**config.mk**
```make
export PLATFORM = asap7
export DESIGN_NAME = mdu_control_unit
export DESIGN_NICKNAME = d
export VERILOG_FILES = /design/src/rtl/mdu_control_unit.sv
export SDC_FILE = /design/constraint.sdc
export NUM_CORES = 1
export LEC_CHECK = 0
export BUFFER_PORTS_ARGS = -buffer_cell BUFx2_ASAP7_75t_R
export CORE_MARGIN = 1.2
export CORE_UTILIZATION = 45
export CORNER = BC
export CTS_CLUSTER_DIAMETER = 40
export CTS_CLUSTER_SIZE = 24
export DETAILED_ROUTE_END_ITERATION = 10
export PLACE_DENSITY_LB_ADDON = 0.2
export SLEW_MARGIN = 20
export SYNTH_ARGS = -nofsm -noshare
export SYNTH_HDL_FRONTEND = slang
export SYNTH_SLANG_ARGS = --single-unit
```
**constraint.sdc**
```tcl
# times in ps, capacitances in fF
create_clock -name clock -period 350 [get_ports clock]
set_input_delay 52.5 -clock clock [delete_from_list [all_inputs] [get_ports clock]]
set_output_delay 52.5 -clock clock [all_outputs]
set_load 1 [all_outputs]
```
**src/rtl/mdu_control_unit.sv**
```systemverilog
// Control FSM for a multi-cycle multiply/divide unit: decodes M-extension instructions,
// sequences start/wait/writeback, and handles flush, timeout and illegal encodings.
module mdu_control_unit #(
  parameter int DATA_SIZE = 64,
  parameter int ENABLE_M  = 1,
  parameter int TIMEOUT   = 255
) (
  input  logic       clock,
  input  logic       reset,
  input  logic       id_valid,
  input  logic [6:0] opcode,
  input  logic [2:0] funct3,
  input  logic [6:0] funct7,
  input  logic [4:0] rd,
  input  logic       flush,
  input  logic       mdu_done,
  output logic       mdu_start,
  output logic [2:0] mdu_op,
  output logic       mdu_word,
  output logic       mdu_abort,
  output logic       stall,
  output logic       wb_en,
  output logic [4:0] wb_rd,
  output logic       illegal_instruction,
  output logic       timeout_error
);

  localparam int unsigned CW = $clog2(TIMEOUT + 1);
  localparam logic [CW-1:0] CNT_MAX = CW'(TIMEOUT);

  localparam logic [1:0] S_IDLE  = 2'd0;
  localparam logic [1:0] S_START = 2'd1;
  localparam logic [1:0] S_WAIT  = 2'd2;
  localparam logic [1:0] S_WB    = 2'd3;

  logic [1:0]    state_q, state_d;
  logic [CW-1:0] cnt_q, cnt_d;
  logic [2:0]    op_q, op_d;
  logic          word_q, word_d;
  logic [4:0]    rd_q, rd_d;

  logic is_r, is_rw, m_shaped, m_illegal, req, accept;
  logic start_c, abort_c, stall_c, wb_en_c, to_c;

  always_comb begin
    is_r      = (opcode == 7'b0110011);
    is_rw     = (opcode == 7'b0111011);
    m_shaped  = (is_r || is_rw) && (funct7 == 7'b0000001);
    m_illegal = m_shaped && ((ENABLE_M == 0) ||
                (is_rw && ((DATA_SIZE == 32) ||
                           (funct3 == 3'b001) || (funct3 == 3'b010) || (funct3 == 3'b011))));
    req    = reset && (state_q == S_IDLE) && id_valid && !flush;
    accept = req && m_shaped && !m_illegal;
  end

  always_comb begin
    state_d = state_q;
    cnt_d   = cnt_q;
    op_d    = op_q;
    word_d  = word_q;
    rd_d    = rd_q;
    start_c = 1'b0;
    abort_c = 1'b0;
    stall_c = 1'b0;
    wb_en_c = 1'b0;
    to_c    = 1'b0;
    case (state_q)
      S_IDLE: begin
        if (accept) begin
          op_d    = funct3;
          word_d  = opcode[3];
          rd_d    = rd;
          stall_c = 1'b1;
          state_d = S_START;
        end
      end
      S_START: begin
        start_c = 1'b1;
        stall_c = 1'b1;
        cnt_d   = '0;
        if (flush) begin
          abort_c = 1'b1;
          state_d = S_IDLE;
        end else begin
          state_d = S_WAIT;
        end
      end
      S_WAIT: begin
        stall_c = 1'b1;
        // Priority: flush beats done, done beats timeout.
        if (flush) begin
          abort_c = 1'b1;
          state_d = S_IDLE;
        end else if (mdu_done) begin
          state_d = S_WB;
        end else if (cnt_q == CNT_MAX) begin
          abort_c = 1'b1;
          to_c    = 1'b1;
          state_d = S_IDLE;
        end else begin
          cnt_d = cnt_q + 1'b1;
        end
      end
      default: begin
        wb_en_c = (rd_q != 5'd0) && !flush;
        state_d = S_IDLE;
      end
    endcase
  end

  always_ff @(posedge clock) begin
    if (!reset) begin
      state_q <= S_IDLE;
      cnt_q   <= '0;
      op_q    <= '0;
      word_q  <= 1'b0;
      rd_q    <= '0;
    end else begin
      state_q <= state_d;
      cnt_q   <= cnt_d;
      op_q    <= op_d;
      word_q  <= word_d;
      rd_q    <= rd_d;
    end
  end

  // State-decoded outputs are masked while reset is low so an abandoned
  // operation never produces an abort, timeout or writeback.
  assign mdu_start           = reset && start_c;
  assign mdu_abort           = reset && abort_c;
  assign stall               = reset && stall_c;
  assign wb_en               = reset && wb_en_c;
  assign timeout_error       = reset && to_c;
  assign illegal_instruction = req && m_illegal;
  assign mdu_op              = op_q;
  assign mdu_word            = word_q;
  assign wb_rd               = rd_q;

endmodule

```
==> results.sh, run 1 <==
export IMPL_outcome="complete, no violations"
export IMPL_path_class="reg2out"
export IMPL_synth_area_um2=19.96
export IMPL_cp_data_arrival_time_ps=225
export IMPL_core_um2=42.69
export IMPL_nNetsFinal=241
export IMPL_die_area_um2=82.08
export IMPL_ys_seq_area_share_pct=27.76
export IMPL_drc=0
export IMPL_max_cap_viol_count=0
export IMPL_cts_tree="done"
export IMPL_dp_cells=257
export IMPL_cts_hold_buf=0
export IMPL_start_util_pct=46.76
export IMPL_htree_levels=1
export IMPL_drt_iter0_drc=23
export IMPL_clk_pin_slew_ps=26
export IMPL_hold_path_depth=2
export IMPL_synth_top_cell_area_share_pct=27.76
export IMPL_post_route_period_util_pct=79.18
export IMPL_ff2ff_setup_slack_ps=162
export IMPL_leakagePower_nw=15.28
export IMPL_yosys_register_bits=19
export IMPL_tightestPinTransition_ps=64.32
export IMPL_cts_buffers=3
export IMPL_grt_start_max_net_pins=32
export IMPL_n_antenna_cell=0
export IMPL_area_growth_synth_to_final_pct=21.18
export IMPL_die_y_um=9.060
export IMPL_cts_buffer_depth=2
export IMPL_rows=24
export IMPL_drive_above_1_share_pct=45.54
export IMPL_synth_area_top_cells="DFFHQNx1 28%, AND2x2 11%, AND5x1 7.0%, INVx1 6.1%, AND3x1 4.8%"
export IMPL_crit_path_end_kind="primary output"
export IMPL_clock_fmax_ghz=3.609
export IMPL_slew_violations=0
export IMPL_fin_crit_ps=277.1
export IMPL_root_buffer="BUFx2"
export IMPL_dieWidth_um=9.060
export IMPL_yosysMostFrequentCell="INVx1"
export IMPL_synth_common_cells="28 x INVx1, 25 x AND2x2, 19 x DFFHQNx1"
export IMPL_fillCellCount=207
export IMPL_worst_r2r_path_depth=4
export IMPL_grt_remaining_overflow=0
export IMPL_synth_largest_area_cell="DFFHQNx1"
export IMPL_ios=42
export IMPL_tns_ps=0
export IMPL_timing_rr_start="cnt_q[0]"
export IMPL_grt_setup_unrepaired="false"
export IMPL_setup_viol=0
export IMPL_holdPathEnd="state_q[1]"
export IMPL_power_density_nw_per_um2=6627
export IMPL_worst_slack_ps=72.88
export IMPL_clock_sinks=19
export IMPL_finalHoldViolCount=0
export IMPL_drt_pass1_iter_count=2
export IMPL_worstSetupStartpointType="register"
export IMPL_ant_nets=0
export IMPL_fin_area_um2=24.19
export IMPL_hp_class="in2reg"
export IMPL_syn_inst=175
export IMPL_vdd_ir_drop_max_v=0.001412
export IMPL_gp_congestion=0.5108
export IMPL_placed_area_um2=23.74
export IMPL_grt_pass1_wl_um=727
export IMPL_portBuffers=41
export IMPL_syn_area_per_cell_um2=0.1141
export IMPL_hpwl_um=350.3
export IMPL_cts_setup_buffers=0
export IMPL_yosysWarnings=1
export IMPL_ys_flop_type="DFFHQNx1"
export IMPL_async_flop_share_pct=0
export IMPL_finalClockSkew_ps=2.447
export IMPL_grt_pass1_vias=1685
export IMPL_vias_per_cell=6.452
export IMPL_fin_util_pct=56.66
export IMPL_worstPathRequired_ps=298
export IMPL_hp_start="reset"
export IMPL_cts_resized=0
export IMPL_slew_headroom_pct=79.90
export IMPL_cp_max_fo=8
export IMPL_clk_latency_ps=35
export IMPL_r2r_end="cnt_q[5]"
export IMPL_finalWirelength_um=438
export IMPL_grt_usage_pct=6.907
export IMPL_instances_no_fill=261
export IMPL_post_place_ws_ps=113.6
export IMPL_synth_distinct_cells=32
export IMPL_syn_nets=202
export IMPL_via_count=1684
export IMPL_crit_start="cnt_q[0]"
export IMPL_wire_per_inst_um=1.678
## state kept, by name, indices dropped and copies added (netlist names)
| signal | cells |
|---|---|
| cnt_q | 8 |
| mdu_op | 3 |
| mdu_word | 1 |
| state_q | 2 |
| wb_rd | 5 |
## metal layers
| layer | GRT usage [%] | wire length, µm | share of wire, % | vias to the layer above |
|---|---|---|---|---|
| M1 | - | - | - | 706 |
| M2 | 13.24 | 158 | 36 | 858 |
| M3 | 14.82 | 220 | 50 | 100 |
| M4 | 2.826 | 42 | 9.6 | 20 |
| M5 | 2.465 | 17 | 3.9 | 0 |
| M6 | 0 | 0 | 0 | 0 |
| M7 | 0 | 0 | 0 | - |
## where the power goes
group	internal, W	switching [W]	total, W	leakage (nW)
clock	0.0000310	0.0000278	0.0000588	0.359
sequential	0.0000812	0.00000000101	0.0000812	3.14
combinational	0.00000967	0.0000106	0.0000203	11.8
## worst max-delay path by stage
stage | end | slack [ps] | cells after the start
after global routing | timeout_error | 66 | 5
final | timeout_error | 73 | 5
after detailed placement | stall | 114 | 6
after CTS | timeout_error | 73 | 5
after floorplan | timeout_error | 136 | 4
after global placement | stall | 115 | 6
## metrics by stage
stage	hold slack [ps]	total power, W
2_1_floorplan	40.96	0.00009607
5_1_grt	40.47	0.0001644
4_1_cts	40.95	0.0001604
6_report	40.74	0.0001603
3_5_place_dp	42.91	0.0001048
3_3_place_gp	43.22	0.0001044
## cells by family (layout without fill, tap and decap cells)
| group | count (synthesis) | after routing | share of synthesized area (%) |
|---|---|---|---|
| flops | 19 | 19 | 27.76 |
| compound gates | 28 | 28 | 17.68 |
| simple gates | 90 | 90 | 44.34 |
| buf+inv | 38 | 76 | 10.23 |
## cell usage in the layout, fill, tap and decap left out, types with 2 or more instances in the layout
master and n:
INVx1 28, BUFx2 44, AND2x2 25, AO221x2 5, OR5x1 3, NAND2x1 4, NOR2x2 2, OA211x2 2
OR3x1 5, INVx2 2, AND4x1 7, OA21x2 6, NOR2x1 8, DFFHQNx1 19, AND3x1 11, OR4x1 6
AND5x1 12, AO21x1 9, OR4x2 2
## area by class of cell
type	count	area, µm²	area share [%]
multi-input combinational	118	12.38	51.18
clock buffer	4	0.4520	1.869
timing repair buffer	42	3.076	12.72
inverter	30	1.341	5.546
sequential	19	5.540	22.91
tap	48	1.400	5.787
## worst max-delay path, cell delays in order (launching register included)
cell and delay, ps:
DFFHQNx1 59, OR5x2 54, NOR2x2 10, AND5x1 32
AND3x2 21, BUFx2 14
(Power assumes the default switching activity.)
==> inputs of run 2 (changes only) <==
--- a/config.mk
+++ b/config.mk
@@ -5,6 +5,7 @@
 export SDC_FILE = /design/constraint.sdc
 export NUM_CORES = 1
 export LEC_CHECK = 0
+export ABC_AREA = 1
 export BUFFER_PORTS_ARGS = -buffer_cell BUFx2_ASAP7_75t_R
 export CORE_MARGIN = 1.2
 export CORE_UTILIZATION = 45
==> constraint.sdc (replaced) <==
# times in ps, capacitances in fF
create_clock -name clock -period 250 [get_ports clock]
set_input_delay 37.5 -clock clock [delete_from_list [all_inputs] [get_ports clock]]
set_output_delay 37.5 -clock clock [all_outputs]
set_load 1 [all_outputs]
==> run 2 against run 1 <==
  * Sequential share of layout area decreased by 2.3 points
  * First-iteration DRC count fell by 91%
  * Cell count up 8.4%
  * Die area increased by 8.2%
  * Critical path depth increased by 1
  * Wire length down 8.9%
==> results.sh, run 2 <==
export IMPL_outcome="complete, no violations"
export IMPL_use_m4_pct=3.380
export IMPL_drt_pass1_iter_count=2
export IMPL_instances_no_fill=283
export IMPL_internal_power_w=0.0001680
export IMPL_finalHoldViolCount=0
export IMPL_area_growth_synth_to_final_pct=21.46
export IMPL_worstPathRequired_ps=213
export IMPL_core_um2=47.02
export IMPL_finalWirelength_um=399
export IMPL_worstSetupStartpointType="register"
export IMPL_final_common_cell="BUFx2"
export IMPL_max_cap_viol_count=0
export IMPL_synth_distinct_cells=26
export IMPL_rows=25
export IMPL_hp_class="in2reg"
export IMPL_p_sw_w=0.00005423
export IMPL_m3_wirelength_um=191
export IMPL_slew_headroom_pct=80.39
export IMPL_die_y_um=9.426
export IMPL_htree_levels=1
export IMPL_grt_remaining_overflow=0
export IMPL_grt_setup_unrepaired="false"
export IMPL_pwr_share_clk_pct=37.0
export IMPL_slew_violations=0
export IMPL_cts_buffers=3
export IMPL_clock_sinks=19
export IMPL_clk_pin_slew_ps=26
export IMPL_async_flop_share_pct=0
export IMPL_path_cells="INVx2 > NOR2x1 > INVx2 > OR4x1 > AOI21x1 > BUFx2"
export IMPL_ys_seq_area_share_pct=24.93
export IMPL_synth_area_top_cells="DFFHQNx1 25%, AOI21x1 12%, OAI21x1 10%, NAND3x1 10%, NAND2x1 8.3%"
export IMPL_portBuffers=41
export IMPL_power_density_nw_per_um2=8237
export IMPL_syn_area_per_cell_um2=0.1188
export IMPL_tns_ps=0
export IMPL_dr_wl_m4_um=39
export IMPL_crit_top_cell="INVx2"
export IMPL_ff2ff_setup_slack_ps=57
export IMPL_setup_viol=0
export IMPL_tightestPinTransition_ps=62.74
export IMPL_drc=0
export IMPL_path_class="reg2out"
export IMPL_ys_flop_type="DFFHQNx1"
export IMPL_clk_latency_ps=34
export IMPL_syn_inst=187
export IMPL_fin_area_um2=26.99
export IMPL_wirelength_m2_um=147
export IMPL_placed_area_um2=26.23
export IMPL_drive_above_1_share_pct=32.19
export IMPL_vias_per_cell=5.777
export IMPL_grt_pass1_vias=1714
export IMPL_ant_nets=0
export IMPL_wire_per_inst_um=1.410
export IMPL_swShare_pct=24.40
export IMPL_start_util_pct=47.26
export IMPL_leakagePower_nw=17.01
export IMPL_vdd_ir_drop_max_v=0.002101
export IMPL_nNetsFinal=261
export IMPL_gp_congestion=0.5170
export IMPL_layout_common_cells="44 x BUFx2, 29 x INVx1, 23 x AOI21x1"
export IMPL_cts_buffer_depth=2
export IMPL_grt_start_max_net_pins=15
export IMPL_cts_hold_buf=0
export IMPL_cp_data_arrival_time_ps=203
export IMPL_largest_register_ffs=8
export IMPL_cp_max_fo=5
export IMPL_die_area_um2=88.85
export IMPL_cp_slowest_cell="DFFHQNx2"
export IMPL_clock_fmax_ghz=4.159
export IMPL_yosysWarnings=1
export IMPL_synth_top_cell_area_share_pct=24.93
export IMPL_fillCellCount=273
export IMPL_fin_crit_ps=240.5
export IMPL_synth_common_cells="30 x INVx1, 23 x AOI21x1, 21 x NAND2x1"
export IMPL_hpwl_um=339.9
export IMPL_yosys_register_bits=19
export IMPL_grt_usage_pct=5.935
export IMPL_syn_nets=214
export IMPL_root_buffer="BUFx2"
export IMPL_top_register="cnt_q"
export IMPL_m3_usage_pct=11.68
export IMPL_yosysMostFrequentCell="INVx1"
export IMPL_n_antenna_cell=0
export IMPL_critPathMaxStageDelay_ps=55
export IMPL_synth_largest_area_cell="DFFHQNx1"
export IMPL_busiest_layer="M3"
export IMPL_p_comb_share_pct=11.9
export IMPL_crit_path_end_kind="primary output"
export IMPL_cts_tree="done"
export IMPL_drt_iter0_drc=2
export IMPL_post_route_period_util_pct=96.19
export IMPL_synth_area_um2=22.22
export IMPL_dp_cells=276
export IMPL_dieWidth_um=9.426
export IMPL_via_count=1635
export IMPL_ios=42
export IMPL_grtUsagem2_pct=11.53
export IMPL_finalClockSkew_ps=2.140
export IMPL_grt_pass1_wl_um=694
export IMPL_share_seq_of_total_power_pct=51.1
-- run 2: changes by cell type after synthesis, sizes merged, moves of 10 or more --
cell	previous run	this run
AOI21	0	23
AND2	25	4
NAND2	4	24
OAI21	1	20
NAND3	0	14
AND5	12	0
NOR2	10	20
-- run 2: cell type report --
class	instances	area, µm²	share of cell area [%]
Timing Repair Buffer	47	3.514	13.02
Sequential cell	19	5.570	20.64
Tap cell	50	1.458	5.402
Clock buffer	4	0.4520	1.675
Multi-Input combinational cell	127	14.30	53.00
Inverter	36	1.691	6.267
-- run 2: critical path: cells and delay by family, from the launching register on --
kind,cells,cell delay (ps)
AO/OA/AOI/OAI,1,10
flip-flops,1,55
AND/OR/NAND/NOR,2,55
buffers and inverters,3,46
-- run 2: repair_timing --
item | 4_1_cts | 5_1_grt
resized for setup | 1 | 2
pin swaps | 0 | 1
endpoints found under the hold margin | 0 | 0
endpoints found under the setup margin | 2 | 2
cloned | 0 | 0
setup buffers | 0 | 3
-- run 2: path summary, 6_finish.rpt --
kind | cells after the start | end | startpoint
setup / recovery | 6 | mdu_abort | state_q[0]
hold reg to reg | 3 | mdu_op[1] | mdu_op[1]
hold / removal | 3 | wb_rd[0] | rd[0]
setup reg to reg | 8 | mdu_word | state_q[1]
-- run 2: routing by layer --
| layer | part of all wire, % | up-vias |
|---|---|---|
| M1 | - | 700 |
| M2 | 37 | 841 |
| M3 | 48 | 72 |
| M4 | 9.8 | 22 |
| M5 | 5.0 | 0 |
| M6 | 0 | 0 |
| M7 | 0 | - |
-- run 2: kinds of logic after synthesis --
kind of cell	count (synthesis)	share of synthesized area (%)
compound gates	50	25.72
buf+inv	41	10.70
simple gates	76	37.93
flops	19	24.93
xor+xnor	1	0.7218
-- run 2: power by group through the flow --
stage	clock, W	sequential [W]	combinational, W
after floorplan	0	0.000118	0.0000126
after global placement	0	0.000118	0.0000264
after detailed placement	0	0.000118	0.0000265
after CTS	0.0000835	0.000114	0.0000266
after global routing	0.0000859	0.000114	0.0000277
final	0.0000822	0.000114	0.0000264
-- run 2: per-stage QoR --
step	hold WS [ps]	worst slack [ps]	total power, W	utilization [%]
2_1_floorplan	41.71	57.22	0.0001309	-
3_3_place_gp	43.23	40.96	0.0001447	55.78
3_5_place_dp	44.01	38.48	0.0001449	55.78
4_1_cts	17.83	1.906	0.0002237	56.78
5_1_grt	18.39	0.04824	0.0002273	57.40
6_report	18.32	9.529	0.0002223	57.40
==> inputs of run 3 (changes only) <==
--- a/config.mk
+++ b/config.mk
@@ -14,6 +14,7 @@
 export CTS_CLUSTER_SIZE = 24
 export DETAILED_ROUTE_END_ITERATION = 10
 export PLACE_DENSITY_LB_ADDON = 0.2
+export SETUP_SLACK_MARGIN = 10.0
 export SLEW_MARGIN = 20
 export SYNTH_ARGS = -nofsm -noshare
 export SYNTH_HDL_FRONTEND = slang
==> run 3 against run 2 <==
  * Via count rose by 2.1%
  * Global-route usage increased by 0.065 points
  * Die area unchanged
  * Critical path depth is the same
  * Critical endpoint unchanged
==> results.sh, run 3 (synthesis results as in run 2) <==
export IMPL_largest_register_ffs=8
export IMPL_top_register="cnt_q"
export IMPL_root_buffer="BUFx2"
export IMPL_n_antenna_cell=0
export IMPL_outcome="complete, no violations"
export IMPL_grt_start_max_net_pins=15
export IMPL_grt_pass1_wl_um=702
export IMPL_drt_pass1_iter_count=2
export IMPL_ios=42
export IMPL_max_cap_viol_count=0
export IMPL_cts_hold_buf=0
export IMPL_worstPathRequired_ps=213
export IMPL_crit_path_end_kind="primary output"
export IMPL_cts_buffers=3
export IMPL_layout_common_cells="44 x BUFx2, 29 x INVx1, 23 x AOI21x1"
export IMPL_power_density_nw_per_um2=8081
export IMPL_fin_crit_ps=232.3
export IMPL_nNetsFinal=267
export IMPL_drive_above_1_share_pct=34.73
export IMPL_cts_tree="done"
export IMPL_p_comb_share_pct=11.9
export IMPL_core_um2=47.02
export IMPL_post_route_period_util_pct=92.91
export IMPL_ant_nets=0
export IMPL_drt_iter0_drc=8
export IMPL_gp_congestion=0.5170
export IMPL_die_area_um2=88.85
export IMPL_ff2ff_setup_slack_ps=59
export IMPL_clock_fmax_ghz=4.305
export IMPL_via_count=1669
export IMPL_rows=25
export IMPL_clk_latency_ps=35
export IMPL_p_sw_w=0.00005481
export IMPL_path_class="reg2out"
export IMPL_drc=0
export IMPL_clock_sinks=19
export IMPL_leakagePower_nw=17.93
export IMPL_pwr_share_clk_pct=37.2
export IMPL_finalClockSkew_ps=2.318
export IMPL_cts_buffer_depth=2
export IMPL_critPathMaxStageDelay_ps=58
export IMPL_vias_per_cell=5.775
export IMPL_worstSetupStartpointType="register"
export IMPL_internal_power_w=0.0001681
export IMPL_htree_levels=1
export IMPL_grt_usage_pct=6.000
export IMPL_grt_remaining_overflow=0
export IMPL_slew_headroom_pct=80.34
export IMPL_vdd_ir_drop_max_v=0.002102
export IMPL_cp_slowest_cell="DFFHQNx2"
export IMPL_hpwl_um=339.9
export IMPL_start_util_pct=47.26
export IMPL_tns_ps=0
export IMPL_share_seq_of_total_power_pct=51.0
export IMPL_finalWirelength_um=405
export IMPL_clk_pin_slew_ps=26
export IMPL_dieWidth_um=9.426
export IMPL_grt_pass1_vias=1749
export IMPL_portBuffers=41
export IMPL_tightestPinTransition_ps=62.91
export IMPL_crit_top_cell="INVx1"
export IMPL_finalHoldViolCount=0
export IMPL_area_growth_synth_to_final_pct=24.15
export IMPL_path_cells="INVx1 > NOR2x2 > INVx1 > AO21x1 > AOI21x1 > BUFx2"
export IMPL_wire_per_inst_um=1.401
export IMPL_swShare_pct=24.59
export IMPL_cp_max_fo=9
export IMPL_setup_viol=0
export IMPL_hp_class="in2reg"
export IMPL_final_common_cell="BUFx2"
export IMPL_fin_util_pct=58.67
export IMPL_grt_setup_unrepaired="false"
export IMPL_slew_violations=0
export IMPL_die_y_um=9.426
export IMPL_cp_data_arrival_time_ps=195
[run 3: timing repair]
| item | in CTS | in global routing |
|---|---|---|
| gates resized for setup | 3 | 2 |
| pin swaps | 0 | 3 |
| endpoints found under the setup margin | 2 | 3 |
| cloned | 0 | 0 |
| setup buffers | 5 | 4 |
[run 3: power groups by stage]
stage                     clock [W]  sequential, W  combinational, W
after floorplan                   0       0.000118         0.0000126
after global placement            0       0.000118         0.0000264
after detailed placement          0       0.000118         0.0000265
after CTS                 0.0000835       0.000114         0.0000266
after global routing      0.0000860       0.000114         0.0000277
final                     0.0000828       0.000114         0.0000264
[run 3: per-stage QoR]
step / power, W / hold WS, ps / instances / area [µm²] / setup WS, ps
after floorplan: 0.0001309 / 41.71 / 187 / 22.22 / 57.22
after global placement: 0.0001447 / 43.23 / 276 / 26.23 / 40.96
after detailed placement: 0.0001449 / 44.01 / 276 / 26.23 / 38.48
after CTS: 0.0002237 / 17.83 / 285 / 27.16 / 12.32
after global routing: 0.0002274 / 18.39 / 289 / 27.59 / 9.496
final: 0.0002229 / 18.32 / 289 / 27.59 / 17.73
[run 3: worst max-delay path, delay by kind of cell, from the launching register on]
| kind | cells | cell delay (ps) |
|---|---|---|
| buffers and inverters | 3 | 52 |
| flip-flops | 1 | 58 |
| AND/OR/NAND/NOR | 1 | 25 |
| AO/OA/AOI/OAI | 2 | 24 |
[run 3: final timing paths]
kind	cells after the start	to	startpoint
worst max register to register	8	mdu_word	state_q[1]
worst min-delay path	3	wb_rd[0]	rd[0]
worst min register to register	3	mdu_op[1]	mdu_op[1]
worst max-delay path	6	mdu_abort	state_q[1]
[run 3: area by class of cell]
| type | instances | area (µm²) |
|---|---|---|
| inverters | 36 | 1.691 |
| flip-flops and latches | 19 | 5.584 |
| fillers | 274 | 19.44 |
| clock buffers | 4 | 0.4520 |
| well taps | 50 | 1.458 |
| multi-input cells | 127 | 14.36 |
| repair buffers | 53 | 4.039 |
[run 3: per-layer routing]
metal | track usage [%] | vias to the layer above | wire length, µm
M7 | 0 | - | 0
M1 | - | 712 | -
M6 | 0 | 0 | 0
M4 | 3.380 | 22 | 39
M2 | 11.61 | 864 | 150
M5 | 2.312 | 0 | 20
M3 | 11.89 | 71 | 194
